`src/rtl/pending_priority_encoder.sv`:
```
// ============================================================================
// Module      : pending_priority_encoder
// Description : Sticky pending-request register with a priority-encoded index
//               and a valid/ready consume handshake.
// Revision    : 1.0 - initial release
// ============================================================================
`default_nettype none

module pending_priority_encoder #(
  parameter int N         = 4,
  parameter int W         = 2,
  parameter bit MSB_FIRST = 1'b0
) (
  input  logic         clk,
  input  logic         rst_n,
  input  logic [N-1:0] i,
  input  logic         clr,
  input  logic         ready,
  output logic [W-1:0] o,
  output logic         valid,
  output logic [N-1:0] pend,
  output logic         multi,
  output logic         ovf
);

  localparam logic [N-1:0] c_one = N'(1);

  logic [N-1:0] r_pend;
  logic         r_ovf;
  logic [W-1:0] w_idx;
  logic [N-1:0] w_served;
  logic [N-1:0] w_pend_next;
  logic         w_ovf_set;

  // The last matching bit visited by the loop wins, so the scan direction
  // sets the priority order.
  generate
    if (MSB_FIRST) begin : g_msb_first
      always_comb begin
        w_idx = '0;
        for (int k = 0; k < N; k++) begin
          if (r_pend[k]) w_idx = W'(k);
        end
      end
    end else begin : g_lsb_first
      always_comb begin
        w_idx = '0;
        for (int k = N - 1; k >= 0; k--) begin
          if (r_pend[k]) w_idx = W'(k);
        end
      end
    end
  endgenerate

  assign valid       = |r_pend;
  assign o           = w_idx;
  assign pend        = r_pend;
  assign ovf         = r_ovf;
  assign multi       = |(r_pend & (r_pend - c_one));

  assign w_served    = (valid && ready) ? (c_one << w_idx) : '0;
  // A new request on the bit being served keeps it pending without overflow.
  assign w_pend_next = (r_pend & ~w_served) | i;
  assign w_ovf_set   = |(i & r_pend & ~w_served);

  always_ff @(posedge clk or negedge rst_n) begin
    if (!rst_n) begin
      r_pend <= '0;
      r_ovf  <= 1'b0;
    end else if (clr) begin
      r_pend <= '0;
      r_ovf  <= 1'b0;
    end else begin
      r_pend <= w_pend_next;
      r_ovf  <= r_ovf | w_ovf_set;
    end
  end

endmodule

`default_nettype wire

```
`config.mk`:
```
export PLATFORM = asap7
export DESIGN_NAME = pending_priority_encoder
export DESIGN_NICKNAME = d
export VERILOG_FILES = /design/src/rtl/pending_priority_encoder.sv
export SDC_FILE = /design/constraint.sdc
export NUM_CORES = 1
export LEC_CHECK = 0
export ABC_AREA = 1
export BUFFER_PORTS_ARGS = -buffer_cell BUFx2_ASAP7_75t_R
export CAP_MARGIN = 20
export CORE_AREA = 1 1 5.1 5.3
export CORNER = WC
export DETAILED_ROUTE_END_ITERATION = 8
export DIE_AREA = 0 0 6.1 6.3
export PLACE_DENSITY = 0.59
export SLEW_MARGIN = 10
export SYNTH_ARGS = -nofsm -noshare
export SYNTH_HDL_FRONTEND = slang
export SYNTH_SLANG_ARGS = --single-unit
```
`constraint.sdc`:
```
# times in ps, capacitances in fF
create_clock -name clk -period 330 [get_ports clk]
set_input_delay 33 -clock clk [delete_from_list [all_inputs] [get_ports clk]]
set_output_delay 33 -clock clk [all_outputs]
set_load 5 [all_outputs]
```
==> results.ini, run 1 <==
[logic_synthesis]
syn_inst=39
syn-cell-area_um2=4.91
ys_seq_elements=5
yosys.area.top_type_share_pct=38.6
yosysSeqAreaShare_pct=38.6
yosysUniqueCellTypes=16
yosysTopAreaCell=DFFASRHQNx1
ys.warnings.count=1
avgSynthCellArea_um2=0.126
synth.area.top_cells=DFFASRHQNx1, AOI21x1, NOR2x1

[sta]
period_needed_ps=330
finalHoldViolCount=0
slew_violations=0
rsz0062_at_grt=yes
setup_viol=0
fmax_mhz=3030
fin_ws_ps=0.0895
slew_headroom_pct=75.7
period_share_pct=100
skew_ps=2.97
tightest_slew_ps=77.6

[global_routing]
gr-total-overflow=0
grt_max_degree=6
grt_pass1_vias=426
grt_usage_pct=3.53
grt_pass1_wl_um=161

[power]
p_clk_share_pct=30.4
power.internal_w=0.0000308
leakagePower_nw=83.6
power.switching_w=0.0000181
p_per_area_nw_per_um2=5780
peakVddDrop_mv=1.29
total_power_w=0.0000490
switching_share_pct=37.0
pwr-share-comb_pct=43.7
pwr-share-seq_pct=25.9

[cells_and_area]
fin_cells=104
layout.nets=83
n_antenna_cell=0
layout-drive-gt1-share_pct=55.4
areaGrowthSynthToFinish_pct=72.7
stdcell_area_um2=8.49
fillers=99

[setup_path]
worstPathMaxFanout=4
crit_path_end_kind=primary output
critPathArrivalTime_ps=297
timing_worst_setup_path_type=flop to primary output
cp.required_ps=297
worstSetupStartpointType=flop

[floorplan]
die_w_um=6.10
ios=17
num_rows=15
design.core.area_um2=16.4
die_y_um=6.30
start_util_pct=30.0
die-area_um2=38.4

[route]
num_vias=433
wl_per_cell_um=0.952
wirelength_um=99
postRouteAntennaNets=0
drcViolationCount=0
drt-initial-drc-count=0
firstDrtPassIters=1
via_per_inst=4.16

[clock_tree]
cts_buffers=3
clk_latency_ps=52
cts_buffer_depth=2
root_buffer=BUFx2
clk_pin_slew_worst_paths_ps=19
clock-sinks=5
cts_tree=built
htree_levels=1

[hold_path]
min_path_type=input port to flop

[place]
place_ws_ps=33.0
place_congestion=0.469
place_inst=91
dpl_cell_area_um2=7.28
dp_hpwl_um=84
port_buffers=16

[job]
drv_cap=0

[outcome]
status=completed

-- layout by cell type (no fill, tap or decap) --
cell type,netlist,layout
OA31x2,1,1
BUFx6f,0,3
OR3x1,1,1
BUFx2,0,26
OA21x2,2,2
BUFx3,0,2
AND2x2,2,2
NAND2x1,3,3
OAI21x1,2,2
INVx1,7,6
INVx3,1,1
AO21x2,1,1
AOI21x1,5,5
DFFASRHQNx1,5,5
INVx2,1,2
NAND2x2,1,1
AO21x1,2,2
NOR2x1,4,4
TIEHIx1,1,5
-- critical path, stage by stage (launching register included) --
cell	delay, ps
DFFASRHQNx1	110
INVx1	29
AO21x1	36
AO21x2	40
BUFx6f	30
-- cell usage after synthesis --
library cell and number:
NOR2x1 4, OAI21x1 2, INVx2 1, AND2x2 2, NAND2x2 1, TIEHIx1 1, OA21x2 2, OR3x1 1
OA31x2 1, INVx1 7, AOI21x1 5, AO21x1 2, AO21x2 1, DFFASRHQNx1 5, NAND2x1 3, INVx3 1
-- through the flow --
step	hold WS [ps]	util (%)	TNS [ps]
global placement	30.3	44.4	0
finish	11.4	51.7	0
floorplan	4.75	-	0
CTS	10.4	50.5	0
global route	8.24	51.7	-5.93
detailed placement	30.4	44.4	0
-- power groups by stage --
stage          sequential [W]  clock (W)  combinational (W)
2_1_floorplan       0.0000133          0          0.0000120
3_3_place_gp        0.0000131          0          0.0000177
3_5_place_dp        0.0000132          0          0.0000177
4_1_cts             0.0000127  0.0000151          0.0000205
5_1_grt             0.0000128  0.0000158          0.0000223
6_report            0.0000127  0.0000149          0.0000214
-- path summary, 6_finish.rpt --
kind,startpoint,to,slack (ps),cells past startpoint
setup / recovery,pend[0],multi,0.09,4
hold / removal,i[3],ovf,11,3
setup reg to reg,pend[0],ovf,26,6
hold reg to reg,ovf,ovf,129,5
max in group asynchronous,rst_n,pend[3],294,3
min in group asynchronous,rst_n,pend[1],19,3
-- kinds of logic (layout without fill, tap and decap cells) --
family / Yosys count / count (layout) / synth area share (%)
AOI/OAI and AO/OA: 13 / 13 / 30.9
buffers and inverters: 9 / 40 / 8.90
DFF: 5 / 5 / 38.6
other: 1 / 5 / 0.890
and+or+nand+nor: 11 / 11 / 20.8
-- registers in the layout, summed over array words and instances, names as in the netlist --
register and count:
pend 4, ovf 1
-- layer usage --
metal	GRT usage, %	vias to the layer above	routed length [µm]
M1	-	186	-
M2	6.10	219	34
M3	6.43	21	47
M4	2.64	7	12
M5	2.39	0	4
M6	0	0	0
M7	0	-	0
-- what timing repair did --
item | in CTS | in global routing
setup buffers | 5 | 1
hold endpoints to repair | 7 | 0
pin swaps | 2 | 1
hold buffers | 3 | 0
setup endpoints to repair | 3 | 3
gates resized for setup | 6 | 5
-- layout make-up --
| type | instances | area [µm²] | area share, % |
|---|---|---|---|
| Clock buffer | 4 | 0.292 | 3.44 |
| Inverter | 9 | 0.452 | 5.33 |
| Multi-Input combinational cell | 24 | 2.54 | 29.9 |
| Sequential cell | 5 | 1.90 | 22.3 |
| Tap cell | 30 | 0.875 | 10.3 |
| Tie cell | 5 | 0.219 | 2.58 |
| Timing Repair Buffer | 27 | 2.22 | 26.1 |
(Power assumes the default switching activity.)
==> run 2: changes to the inputs <==
==> constraint.sdc (replaced) <==
# times in ps, capacitances in fF
create_clock -name clk -period 330 [get_ports clk]
set_input_delay 33 -clock clk [delete_from_list [all_inputs] [get_ports clk]]
set_output_delay 33 -clock clk [all_outputs]
set_load 2 [all_outputs]
==> run 2 against run 1 <==
  * Sequential power is essentially flat
  * Fmax grew 2.5%
  * Global-route usage grew 0.19 points
  * Critical path type unchanged
  * Setup slack gained 8.0 ps
  * Critical endpoint is now o[1]
  * Highest routed layer unchanged
==> results.ini, run 2 (same netlist as run 1, synthesis figures left out) <==
[outcome]
status=completed

[sta]
fin_hold_ws_ps=10.1  ; -1.24 ps
slew_headroom_pct=76.5  ; +0.73 points
setup_viol=0  ; unchanged
tns_ps=0  ; unchanged
finalHoldViolCount=0  ; unchanged
rsz0062_at_grt=yes
fmax_mhz=3110  ; +2.5%
skew_ps=1.45  ; -1.52 ps
tightest_slew_ps=75.3  ; -2.32 ps
period_needed_ps=322  ; -7.98 ps
period_share_pct=97.6  ; -2.4 points
slew_violations=0  ; unchanged

[clock_tree]
cts_tree=built
clk_latency_ps=51  ; about the same
clock-sinks=5  ; unchanged
cts_buffer_depth=2  ; unchanged
htree_levels=1  ; unchanged
clk_pin_slew_worst_paths_ps=19  ; about the same
root_buffer=BUFx2
cts_buffers=3  ; unchanged

[cells_and_area]
layout-drive-gt1-share_pct=57.9  ; +2.5 points
fin_cells=106  ; +1.9%
n_antenna_cell=0  ; unchanged
final_cell_mix=BUFx2, INVx1, AOI21x1, DFFASRHQNx1, TIEHIx1
areaGrowthSynthToFinish_pct=74.8
layout_commonest_cell=BUFx2
fin_util_pct=52.4  ; +0.62 points
largest_register_ff_count=4  ; unchanged
fillers=99  ; unchanged
layout.nets=85  ; +2.4%

[global_routing]
gr-total-overflow=0  ; unchanged
grt_usage_pct=3.72  ; +0.19 points
grt_pass1_vias=463  ; +8.7%
grt_pass1_wl_um=181  ; +12%
grt_max_degree=6  ; unchanged

[power]
total_power_w=0.0000463  ; -5.5%
leakagePower_nw=84.5  ; +1.0%
pwr-share-comb_pct=39.7  ; -4.0 points
p_per_area_nw_per_um2=5400  ; -6.6%
power.internal_w=0.0000307  ; -0.34%
peakVddDrop_mv=1.20  ; -6.9%
switching_share_pct=33.6  ; -3.4 points
pwr-share-seq_pct=27.7  ; +1.8 points
power.switching_w=0.0000156  ; -14%
p_clk_share_pct=32.6  ; +2.2 points

[place]
place_congestion=0.468  ; -0.32%
dp_hpwl_um=83.2  ; -0.95%
port_buffers=16  ; unchanged
place_inst=90  ; -1.1%

[route]
via_per_inst=4.24  ; +1.7%
postRouteAntennaNets=0  ; unchanged
wirelength_um=106  ; +7.1%
drcViolationCount=0  ; unchanged
num_vias=449  ; +3.7%
firstDrtPassIters=2  ; +1
drt-initial-drc-count=10  ; +10
wl_per_cell_um=1.00  ; +5.1%

[hold_path]
holdPathEnd=ovf
whs_path_depth=3  ; unchanged
min-delay-start=i[3]
min_path_type=input port to flop

[job]
drv_cap=0  ; unchanged

[setup_path]
r2r_slack_ps=16  ; -10 ps
cp.required_ps=297  ; about the same
ff2ff_path_depth=7  ; +1
rr_endpoint=ovf
critPathArrivalTime_ps=289  ; -8 ps
crit_path_end_kind=primary output
worstReg2RegStart=pend[0]
worstSetupStartpointType=flop
worstPathMaxFanout=4  ; unchanged
timing_worst_setup_path_type=flop to primary output

[floorplan]
num_rows=15  ; unchanged
die_w_um=6.10  ; unchanged
design.core.area_um2=16.4  ; unchanged
start_util_pct=30.0  ; unchanged
ios=17  ; unchanged
die_y_um=6.30  ; unchanged
die-area_um2=38.4  ; unchanged

[run 2: what timing repair did]
action                                  4_1_cts  5_1_grt
gates resized for setup                       3        3
setup buffers                                 4        5
cloned                                        0        0
pin swaps                                     1        3
hold buffers                                  3        0
endpoints found under the setup margin        3        3
endpoints found under the hold margin         7        0
[run 2: worst max path at each step]
| stage | startpoint | endpoint | slack (ps) | cells after the start |
|---|---|---|---|---|
| after floorplan | pend[0] | pend[3] | 46 | 4 |
| after global placement | pend[0] | pend[3] | 39 | 4 |
| after detailed placement | pend[0] | pend[3] | 36 | 4 |
| after CTS | pend[1] | multi | -0.5 | 4 |
| after global routing | pend[3] | o[1] | -4 | 4 |
| final | pend[3] | o[1] | 8 | 4 |
[run 2: power groups by stage]
stage	clock network (W)	logic (W)	registers, W
detailed placement	0	0.0000143	0.0000134
floorplan	0	0.00000906	0.0000133
global route	0.0000159	0.0000194	0.0000129
CTS	0.0000152	0.0000167	0.0000129
finish	0.0000151	0.0000184	0.0000128
global placement	0	0.0000143	0.0000134
[run 2: routing by layer]
layer	up-vias	track usage, %	routed length (µm)
M6	0	0	0
M1	190	-	-
M2	231	8.15	42
M4	5	2.06	11
M5	0	1.85	3
M3	23	6.43	49
M7	-	0	0
[run 2: cell type report]
| class | instances | area (µm²) | area share, % |
|---|---|---|---|
| multi-input combinational | 24 | 2.54 | 29.5 |
| clock buffer | 4 | 0.292 | 3.40 |
| tie | 5 | 0.219 | 2.55 |
| sequential | 5 | 1.90 | 22.1 |
| inverter | 9 | 0.467 | 5.43 |
| timing repair buffer | 29 | 2.30 | 26.8 |
| tap | 30 | 0.875 | 10.2 |
[run 2: critical path: stages (launching register included)]
cell and delay [ps]:
DFFASRHQNx1 110, BUFx3 41, NAND2x1 22, AND2x2 33, BUFx2 30
[run 2: stage by stage]
| step | area, µm² | worst slack (ps) |
|---|---|---|
| 2_1_floorplan | 5.09 | 46.4 |
| 3_3_place_gp | 7.20 | 38.5 |
| 3_5_place_dp | 7.20 | 35.6 |
| 4_1_cts | 8.11 | -0.457 |
| 5_1_grt | 8.59 | -3.57 |
| 6_report | 8.59 | 8.07 |
==> run 3: changes to the inputs <==
--- a/config.mk
+++ b/config.mk
@@ -8,11 +8,13 @@
 export ABC_AREA = 1
 export BUFFER_PORTS_ARGS = -buffer_cell BUFx2_ASAP7_75t_R
 export CAP_MARGIN = 20
+export CELL_PAD_IN_SITES_DETAIL_PLACEMENT = 1
+export CELL_PAD_IN_SITES_GLOBAL_PLACEMENT = 1
 export CORE_AREA = 1 1 5.1 5.3
 export CORNER = WC
 export DETAILED_ROUTE_END_ITERATION = 8
 export DIE_AREA = 0 0 6.1 6.3
-export PLACE_DENSITY = 0.59
+export PLACE_DENSITY = 0.77
 export SLEW_MARGIN = 10
 export SYNTH_ARGS = -nofsm -noshare
 export SYNTH_HDL_FRONTEND = slang
==> run 3 against run 2 <==
  * Hold slack gained 0.97 ps
  * Sequential cell count unchanged
  * Combinational power down 2%
  * First-iteration DRC count shrank 100%
  * Sequential share of layout area increased by 0.38 points
  * Setup slack got worse by 0.97 ps
  * Final cell count fell by 0.94%
==> results.ini, run 3 (same netlist as run 1, synthesis figures left out) <==
[sta]
period_share_pct=97.8  ; +0.30 points
tns_ps=0  ; unchanged
fmax_mhz=3100  ; -0.30%
slew_violations=0  ; unchanged
finalHoldViolCount=0  ; unchanged
fin_ws_ps=7.10  ; -0.975 ps
period_needed_ps=323  ; +0.975 ps
tightest_slew_ps=75.9  ; +0.581 ps
setup_viol=0  ; unchanged
rsz0062_at_grt=yes
skew_ps=1.54  ; +0.0885 ps
slew_headroom_pct=76.3  ; -0.18 points

[place]
place_congestion=0.469  ; +0.15%
place_inst=90  ; unchanged
dp_hpwl_um=92.8  ; +12%
place_ws_ps=33.1  ; -2.50 ps
port_buffers=16  ; unchanged

[clock_tree]
clk_latency_ps=51  ; about the same
cts_buffer_depth=2  ; unchanged
htree_levels=1  ; unchanged
clk_pin_slew_worst_paths_ps=19  ; about the same
clock-sinks=5  ; unchanged
cts_buffers=3  ; unchanged
cts_tree=built
root_buffer=BUFx2

[global_routing]
grt_pass1_wl_um=186  ; +2.8%
grt_pass1_vias=475  ; +2.6%
gr-total-overflow=0  ; unchanged
grt_max_degree=6  ; unchanged
grt_usage_pct=3.93  ; +0.21 points

[cells_and_area]
layout.nets=84  ; -1.2%
fin_util_pct=51.5  ; -0.89 points
n_antenna_cell=0  ; unchanged
fin_cells=105  ; -0.94%
areaGrowthSynthToFinish_pct=71.8
fillers=140  ; +41%
layout-drive-gt1-share_pct=57.3  ; -0.56 points
multi_input_comb_area_um2=2.54  ; unchanged
final_cell_mix=BUFx2, INVx1, AOI21x1, DFFASRHQNx1, TIEHIx1
seq_area_um2=1.90  ; unchanged
layout_commonest_cell=BUFx2
largest_register_ff_count=4  ; unchanged

[route]
via_per_inst=4.50  ; +6.3%
wirelength_um=114  ; +7.5%
drt-initial-drc-count=0  ; -10
postRouteAntennaNets=0  ; unchanged
firstDrtPassIters=1  ; -1
num_vias=473  ; +5.3%
wl_per_cell_um=1.09  ; +8.6%
drcViolationCount=0  ; unchanged

[power]
p_per_area_nw_per_um2=5430  ; +0.64%
peakVddDrop_mv=1.12  ; -7.0%
total_power_w=0.0000458  ; -1.1%
leakagePower_nw=81.2  ; -3.8%

[floorplan]
start_util_pct=30.0  ; unchanged
die_w_um=6.10  ; unchanged
die-area_um2=38.4  ; unchanged
design.core.area_um2=16.4  ; unchanged
num_rows=15  ; unchanged
ios=17  ; unchanged
die_y_um=6.30  ; unchanged

[setup_path]
cp.required_ps=297  ; about the same
crit_chain=INVx1, AO21x1, AO21x2, BUFx6f
worstSetupStartpointType=flop
critPathArrivalTime_ps=290  ; about the same
critPathMaxStageDelay_ps=108  ; about the same
slowest_stage=DFFASRHQNx1
crit_path_end_kind=primary output
worstPathMaxFanout=4  ; unchanged
crit_buf_inv=2  ; unchanged
path_delay_family=flip-flops
timing_worst_setup_path_type=flop to primary output

[outcome]
status=completed

[hold_path]
min_path_type=input port to flop

[job]
drv_cap=0  ; unchanged

==> run 3: cell types whose count changed in the layout (fill, tap and decap cells not counted) <==
cell	before	now
BUFx6f	2	1
==> run 3: worst paths after layout <==
path,start,to,slack [ps],depth (start not counted)
hold reg to reg,ovf,ovf,129,5
max in group asynchronous,rst_n,pend[1],294,3
setup reg to reg,pend[0],pend[3],25,5
setup / recovery,pend[0],multi,7,4
hold / removal,i[3],ovf,11,3
min in group asynchronous,rst_n,ovf,20,3
==> run 3: power breakdown <==
group          internal (W)  switching [W]
logic            0.00000915     0.00000875
clock network    0.00000944     0.00000565
registers         0.0000117     0.00000111
total             0.0000303      0.0000155
==> run 3: area by class of cell <==
type / instances / share of cell area (%)
tap: 30 / 10.4
multi-input combinational: 24 / 30.1
clock buffer: 4 / 3.45
tie: 5 / 2.59
inverter: 9 / 5.53
timing repair buffer: 28 / 25.6
sequential: 5 / 22.5
==> run 3: routing by layer <==
| metal | part of all wire [%] | track usage (%) | wire length [µm] | vias to the layer above |
|---|---|---|---|---|
| M1 | - | - | - | 188 |
| M2 | 34 | 7.10 | 39 | 253 |
| M3 | 47 | 7.24 | 54 | 25 |
| M4 | 13 | 2.87 | 15 | 7 |
| M5 | 3.5 | 2.29 | 4 | 0 |
| M6 | 0 | 0 | 0 | 0 |
| M7 | 0 | 0 | 0 | - |
==> run 3: worst min-delay path, cell delays in order <==
cell and delay, ps:
BUFx2 27, OAI21x1 12, AOI21x1 13
==> run 3: per-stage QoR <==
step	cell area, µm²	hold slack, ps
floorplan	5.09	4.75
global placement	7.20	30.8
global route	8.44	9.95
detailed placement	7.20	30.7
finish	8.44	11.1
CTS	8.09	11.7
==> run 3: timing repair <==
action                     in CTS  in global routing
resized for setup               2                  3
hold endpoints to repair        7                  0
setup endpoints to repair       3                  3
setup buffers                   4                  4
pin swaps                       1                  1
hold buffers                    3                  0
